## src/rtl/piso_pkg.sv

```systemverilog
// Shared constants and types for the parallel-in/serial-out controller.
package piso_pkg;

  localparam int W_DEFAULT     = 4;
  localparam int CNT_W_DEFAULT = $clog2(W_DEFAULT);

  typedef enum logic {
    IDLE  = 1'b0,
    SHIFT = 1'b1
  } state_e;

  // Bit-counter width for a given word width; never narrower than one bit.
  function automatic int cnt_width(input int w);
    return (w < 2) ? 1 : $clog2(w);
  endfunction

endpackage

```

## src/rtl/piso_shreg.sv

```systemverilog
// W-bit shift register with clear, parallel load and MSB-first shift.
module piso_shreg
  import piso_pkg::*;
#(
  parameter int W = W_DEFAULT
) (
  input  logic         CLK,
  input  logic         RSTn,
  input  logic         load,
  input  logic         shift_en,
  input  logic         clr,
  input  logic [W-1:0] d,
  output logic [W-1:0] q
);

  logic [W-1:0] sr_d;
  logic [W-1:0] sr_q;

  always_comb begin
    sr_d = sr_q;
    if (clr) begin
      sr_d = '0;
    end else if (load) begin
      sr_d = d;
    end else if (shift_en) begin
      sr_d = {sr_q[W-2:0], 1'b0};
    end
  end

  always_ff @(posedge CLK or negedge RSTn) begin
    if (!RSTn) begin
      sr_q <= '0;
    end else begin
      sr_q <= sr_d;
    end
  end

  assign q = sr_q;

endmodule

```

## src/rtl/piso_ctrl.sv

```systemverilog
// Serializer control: IDLE/SHIFT FSM, bit counter and output decode around piso_shreg.
module piso_ctrl
  import piso_pkg::*;
#(
  parameter int W = W_DEFAULT
) (
  input  logic         CLK,
  input  logic         RSTn,
  input  logic [W-1:0] din,
  input  logic         din_valid,
  output logic         din_ready,
  input  logic         pause,
  output logic         so,
  output logic         so_valid,
  output logic         sof,
  output logic         eof,
  output logic         busy
);

  localparam int            CW       = cnt_width(W);
  localparam logic [CW-1:0] CNT_LAST = CW'(W - 1);

  state_e        state_q;
  state_e        state_d;
  logic [CW-1:0] cnt_q;
  logic [CW-1:0] cnt_d;
  logic [W-1:0]  sr;
  logic          load;
  logic          shift_en;
  logic          clr;
  logic          active;
  logic          last;
  logic          xfer;

  assign active = (state_q == SHIFT) && !pause;
  assign last   = (cnt_q == CNT_LAST);

  // Ready on the last bit lets the next word load with no bubble; gated by
  // reset so upstream never sees a handshake while the block is held.
  assign din_ready = RSTn && ((state_q == IDLE) || (active && last));
  assign xfer      = din_valid && din_ready;

  always_comb begin
    state_d  = state_q;
    cnt_d    = cnt_q;
    load     = 1'b0;
    shift_en = 1'b0;
    clr      = 1'b0;
    if (xfer) begin
      state_d = SHIFT;
      cnt_d   = '0;
      load    = 1'b1;
    end else if (active) begin
      if (last) begin
        state_d = IDLE;
        cnt_d   = '0;
        clr     = 1'b1;
      end else begin
        cnt_d    = cnt_q + 1'b1;
        shift_en = 1'b1;
      end
    end
  end

  always_ff @(posedge CLK or negedge RSTn) begin
    if (!RSTn) begin
      state_q <= IDLE;
      cnt_q   <= '0;
    end else begin
      state_q <= state_d;
      cnt_q   <= cnt_d;
    end
  end

  piso_shreg #(.W(W)) u_shreg (
    .CLK      (CLK),
    .RSTn     (RSTn),
    .load     (load),
    .shift_en (shift_en),
    .clr      (clr),
    .d        (din),
    .q        (sr)
  );

  assign so       = sr[W-1];
  assign so_valid = active;
  assign sof      = active && (cnt_q == '0);
  assign eof      = active && last;
  assign busy     = (state_q == SHIFT);

endmodule
```

## config.mk

```make
export PLATFORM = asap7
export DESIGN_NAME = piso_ctrl
export DESIGN_NICKNAME = d
export VERILOG_FILES = /design/src/rtl/piso_pkg.sv /design/src/rtl/piso_shreg.sv /design/src/rtl/piso_ctrl.sv
export SDC_FILE = /design/constraint.sdc
export NUM_CORES = 1
export LEC_CHECK = 0
export ABC_AREA = 1
export ABC_CLOCK_PERIOD_IN_PS = 170
export BUFFER_PORTS_ARGS = -buffer_cell BUFx2_ASAP7_75t_R
export CAP_MARGIN = 30
export CORE_MARGIN = 1
export CORE_UTILIZATION = 30
export CORNER = BC
export CTS_CLUSTER_SIZE = 30
export DETAILED_ROUTE_END_ITERATION = 8
export PLACE_DENSITY_LB_ADDON = 0.15
export SLEW_MARGIN = 20
export SYNTH_ARGS = -nofsm -noshare
export SYNTH_HDL_FRONTEND = slang
export SYNTH_SLANG_ARGS = --single-unit
```

## constraint.sdc

```tcl
# times in ps, capacitances in fF
create_clock -name CLK -period 170 [get_ports CLK]
set_input_delay 34 -clock CLK [delete_from_list [all_inputs] [get_ports CLK]]
set_output_delay 34 -clock CLK [all_outputs]
set_load 3 [all_outputs]
```

==> impl_metrics.json, run 1 <==
{
  "outcome": "complete, no violations",
  "fin_nets": 94,
  "die_x_microns": 6.75,
  "ys_ff_latch": 7,
  "grt_overflow": 0,
  "stdcell_count": 119,
  "antenna_cells": 0,
  "gp_congestion": 0.457,
  "crit_path_frequent_cell": "NOR2x2",
  "dp.cells": 108,
  "clk_path_buf_depth": 2,
  "slowest_delay_ps": 49,
  "vias_per_cell": 4.29,
  "root_buffer": "BUFx2",
  "synth_cells": 55,
  "cts_made_buffers": 3,
  "crit_chain": "NOR2x2 -> AOI21x1 -> NOR2x2 -> BUFx6f",
  "seq_area_frac_synth_pct": 39.2,
  "drt_iter0_drc": 5,
  "grt_max_degree": 11,
  "cp.required_ps": 136,
  "cts.sinks": 7,
  "final-hold-violation-count": 0,
  "fin_util_pct": 46.9,
  "avgSynthCellArea_sq_um": 0.123,
  "path_buf_inv": 1,
  "track_usage_pct": 4.00,
  "clkLatencyLatePin_ps": 28,
  "cp-end-kind": "output port",
  "syn_to_final_growth_pct": 49.4,
  "row_count": 17,
  "maxCapViolations": 0,
  "yosysUniqueCellTypes": 15,
  "dpl.hpwl_microns": 101,
  "drive_gt1_share_pct": 41.2,
  "peakVddDrop_uv": 13400,
  "coreArea_sq_um": 21.6,
  "die_height_microns": 6.75,
  "min_period_over_period_pct": 98.2,
  "vias": 510,
  "firstDrtPassIters": 2,
  "finish.instance_area_sq_um": 10.1,
  "worst_hold_path_type": "in -> async",
  "grt_pass1_vias": 548,
  "io_buffers": 13,
  "ctsHoldBuffers": 0,
  "boundaryPins": 14,
  "fmax_mhz": 5990,
  "crit_family": "flip-flops",
  "wl_per_cell_microns": 1.06,
  "crit_type": "reg -> out",
  "die-area_sq_um": 45.5,
  "max_slew_margin_pct": 89.7,
  "p_leak_nw": 4.97,
  "powerDensity_nw_per_um2": 44800,
  "synthesis.area_sq_um": 6.77,
  "fin_crit_ps": 167,
  "crit_path_start_kind": "flop",
  "clk_transition_reported_paths_ps": 13,
  "worst_path_max_delay_cell": "DFFASRHQNx1",
  "drc": 0,
  "rsz0062_at_grt": "true",
  "dpl_cell_area_sq_um": 8.97,
  "tightest_slew_ps": 32.9,
  "setup_viol": 0,
  "yosys_warnings": 1,
  "floorplan.initialDensity_pct": 31.4,
  "critPathArrivalTime_ps": 133,
  "drv_slew": 0,
  "wl_microns": 126,
  "htreeDepth": 1,
  "clock_skew_ps": 1.84,
  "cts_tree": "built",
  "grt_first_pass_wirelength_microns": 222,
  "cp_max_fo": 2,
  "ant_nets": 0
}
==> layer usage <==
metal | up-vias | wire [microns] | global-route usage (%)
M1 | 213 | - | -
M4 | 10 | 12 | 2.12
M2 | 256 | 50 | 9.04
M6 | 0 | 0 | 0
M5 | 0 | 5 | 1.08
M7 | - | 0 | 0
M3 | 31 | 56 | 7.47
==> cell usage in the layout, fill, tap and decap left out <==
cell type and instances:
AND2x2 4, AND2x4 1, AND3x1 2, AO21x1 2
AO31x2 1, AOI21x1 2, BUFx12 1, BUFx2 15
BUFx3 7, BUFx6f 1, DFFASRHQNx1 7, INVx1 14
NAND2x1 6, NAND2x2 1, NOR2x1 9, NOR2x2 3
OA21x2 1, OAI22x1 1, TIEHIx1 7
==> cells by family (layout without fill, tap and decap cells) <==
group | count (synthesis) | count (layout) | share of synthesized area (%)
AOI/OAI and AO/OA | 7 | 7 | 13.1
buffers and inverters | 14 | 38 | 9.05
DFF | 7 | 7 | 39.2
other | 1 | 7 | 0.647
and+or+nand+nor | 26 | 26 | 37.9
==> cells in the mapped netlist <==
cell type / n / share of area (%)
AO31x2: 1 / 3.4
AND3x1: 2 / 2.6
INVx1: 14 / 9.1
NOR2x1: 9 / 12
AND2x4: 1 / 2.2
TIEHIx1: 1 / 0.65
NOR2x2: 3 / 6.5
OA21x2: 1 / 1.5
AOI21x1: 2 / 3.4
NAND2x2: 1 / 2.2
AO21x1: 2 / 2.6
OAI22x1: 1 / 2.2
AND2x2: 4 / 5.2
NAND2x1: 6 / 7.8
DFFASRHQNx1: 7 / 39
==> per-stage QoR <==
stage	total power [mW]	setup slack, ps	setup TNS, ps	hold WS, ps
3_3_place_gp	0.323	17.2	0	38.6
3_5_place_dp	0.322	17.6	0	38.7
2_1_floorplan	0.281	18.0	0	17.1
6_report	0.453	3.05	0	3.89
4_1_cts	0.442	2.22	0	4.20
5_1_grt	0.469	-0.377	-0.377	3.92
==> worst paths after layout <==
| kind | start | endpoint | slack [ps] | depth (start not counted) |
|---|---|---|---|---|
| min reg2reg | u_shreg.q[0] | u_shreg.q[0] | 40 | 1 |
| min | RSTn | u_shreg.q[3] | 4 | 1 |
| min in group CLK | din[0] | u_shreg.q[0] | 16 | 3 |
| max | cnt_q[0] | din_ready | 3 | 4 |
| max in group asynchronous | RSTn | cnt_q[0] | 154 | 1 |
| max reg2reg | cnt_q[0] | u_shreg.q[3] | 10 | 7 |
==> area by class of cell <==
class	instances	area, sq um
tap	34	0.991
multi-input combinational	33	3.46
tie	7	0.306
fill	117	11.5
timing repair buffer	20	1.63
sequential	7	2.65
inverter	14	0.612
clock buffer	4	0.452
==> power breakdown <==
group,total [mW],internal [mW],switching [mW]
Combinational,0.241,0.117,0.124
Clock,0.0877,0.0628,0.0249
Sequential,0.124,0.100,0.0239
Total,0.453,0.280,0.173
==> flip-flops by register name (all words and copies together), names as in the netlist <==
name,cells
busy,1
cnt_q,2
u_shreg.q,4
==> worst reg2reg max path, stage delays in order (launching register included) <==
cell         delay (ps)
DFFASRHQNx1          49
NOR2x2               14
AOI21x1              16
NOR2x2               11
BUFx3                17
AOI21x1              18
NAND2x1              11
NAND2x1              10
==> timing repair <==
action	4_1_cts	5_1_grt
pin swaps	2	2
endpoints found under the setup margin	3	1
gates resized for setup	0	2
setup buffers	6	1
Power figures use the tool's default switching activity.
==> run 2: changes to the inputs <==
Settings changed: CTS_BUF_LIST set to BUFx8_ASAP7_75t_R BUFx16f_ASAP7_75t_R.
==> run 2 against run 1 <==
Maximum frequency decreased by 1.4%. Global-route usage increased by 0.067 points. Final cell count increased by 0.84%. Register-to-register slack got worse by 3 ps. Total power increased by 6.1%. Count of clock-buffer cells in the layout decreased by 1. Via count increased by 0.59%. First-iteration DRC count unchanged. Highest routed layer unchanged.
==> impl_metrics.json, run 2 (same netlist as run 1, synthesis figures left out) <==
{
  "ctsHoldBuffers": 0,
  "io_buffers": 13,
  "vias_per_cell": 4.28,
  "cts_made_buffers": 3,
  "floorplan.initialDensity_pct": 31.4,
  "final-hold-violation-count": 0,
  "setup_viol": 0,
  "row_count": 17,
  "max_slew_margin_pct": 89.7,
  "ant_nets": 0,
  "outcome": "complete, no violations",
  "antenna_cells": 0,
  "vias": 513,
  "tightest_slew_ps": 33.1,
  "clock_skew_ps": 0.499,
  "peakVddDrop_uv": 16500,
  "p_total_uw": 481,
  "rsz0062_at_grt": "true",
  "p_leak_nw": 5.19,
  "worst_hold_path_type": "in -> async",
  "stdcell_count": 120,
  "cts_tree": "built",
  "wl_microns": 128,
  "min_period_over_period_pct": 99.6,
  "drt_iter0_drc": 5,
  "cts.sinks": 7,
  "gp_congestion": 0.457,
  "root_buffer": "BUFx8",
  "critPathArrivalTime_ps": 135,
  "fmax_mhz": 5910,
  "firstDrtPassIters": 2,
  "dp.cells": 108,
  "route.m4.wl_microns": 9,
  "wl_per_cell_microns": 1.07,
  "cp.required_ps": 136,
  "crit_path_start_kind": "flop",
  "clk_transition_reported_paths_ps": 8,
  "die_height_microns": 6.75,
  "drv_slew": 0,
  "final_common_cell": "INVx1",
  "crit_type": "reg -> out",
  "clkLatencyLatePin_ps": 31,
  "grt_pass1_vias": 547,
  "seq_area_sq_um": 2.65,
  "clk_path_buf_depth": 2,
  "largest_register_ffs": 4,
  "grt_overflow": 0,
  "maxCapViolations": 0,
  "drive_gt1_share_pct": 41.9,
  "wl_m2_microns": 54,
  "dpl.hpwl_microns": 101,
  "cp_max_fo": 2,
  "boundaryPins": 14,
  "track_usage_pct": 4.07,
  "die_x_microns": 6.75,
  "htreeDepth": 1,
  "fin_nets": 95,
  "nFillCells": 116,
  "grt_max_degree": 11,
  "coreArea_sq_um": 21.6,
  "multi_input_area_sq_um": 3.46,
  "m3RoutedLength_microns": 60,
  "ff2ff_setup_slack_ps": 8,
  "powerDensity_nw_per_um2": 46500,
  "fin_crit_ps": 169,
  "layout_common_cells": "INVx1, BUFx2, NOR2x1, BUFx3",
  "syn_to_final_growth_pct": 52.8,
  "drc": 0,
  "die-area_sq_um": 45.5,
  "cp-end-kind": "output port",
  "grt_first_pass_wirelength_microns": 224
}
==> run 2: cell types whose count changed in the layout (fill, tap and decap cells not counted), sizes merged <==
cell / change
INV: +1
==> run 2: cell type report <==
cell class | count | share of cell area [%]
clock buffers | 3 | 5.08
well taps | 34 | 9.59
clock inverters | 1 | 0.564
multi-input cells | 33 | 33.4
inverters | 14 | 5.92
flip-flops and latches | 7 | 25.7
tie cells | 7 | 2.96
repair buffers | 21 | 16.8
==> run 2: per-stage QoR <==
step | util [%] | cell area [sq um] | hold slack, ps | setup WS, ps | TNS (ps)
finish | 47.9 | 10.3 | 2.22 | 0.751 | 0
global route | 47.9 | 10.3 | 2.90 | -3.54 | -3.54
CTS | 46.7 | 10.1 | 2.88 | 0.00161 | 0
detailed placement | 41.6 | 8.97 | 38.7 | 17.6 | 0
global placement | 41.6 | 8.97 | 38.6 | 17.2 | 0
floorplan | - | 7.03 | 17.1 | 18.0 | 0
==> run 2: worst max-delay path, cell delays in order (launching register included) <==
cell,delay [ps]
DFFASRHQNx1,48
NOR2x2,12
AOI21x1,16
NOR2x2,11
BUFx6f,15
==> run 2: report_power, final <==
group | internal (mW) | switching, mW
Sequential | 0.101 | 0.0238
Clock | 0.0813 | 0.0278
Combinational | 0.121 | 0.126
Total | 0.303 | 0.177
==> run 2: metal layers <==
metal | share of wire (%) | track usage [%]
M3 | 47 | 7.69
M2 | 42 | 9.13
M7 | 0 | 0
M4 | 7.0 | 2.12
M5 | 2.3 | 1.08
M6 | 0 | 0
==> run 2: timing repair <==
item | in CTS | in global routing
pin swaps | 2 | 2
gates resized for setup | 0 | 3
setup buffers | 6 | 2
setup endpoints to repair | 3 | 2
==> run 2: path summary, 6_finish.rpt <==
| kind | cells after the start | endpoint | startpoint |
|---|---|---|---|
| setup / recovery | 4 | din_ready | cnt_q[0] |
| hold / removal | 1 | u_shreg.q[3] | RSTn |
| setup reg to reg | 8 | u_shreg.q[1] | busy |
| hold reg to reg | 1 | u_shreg.q[0] | u_shreg.q[0] |
| max in group asynchronous | 1 | busy | RSTn |
| min in group CLK | 3 | u_shreg.q[0] | din[0] |
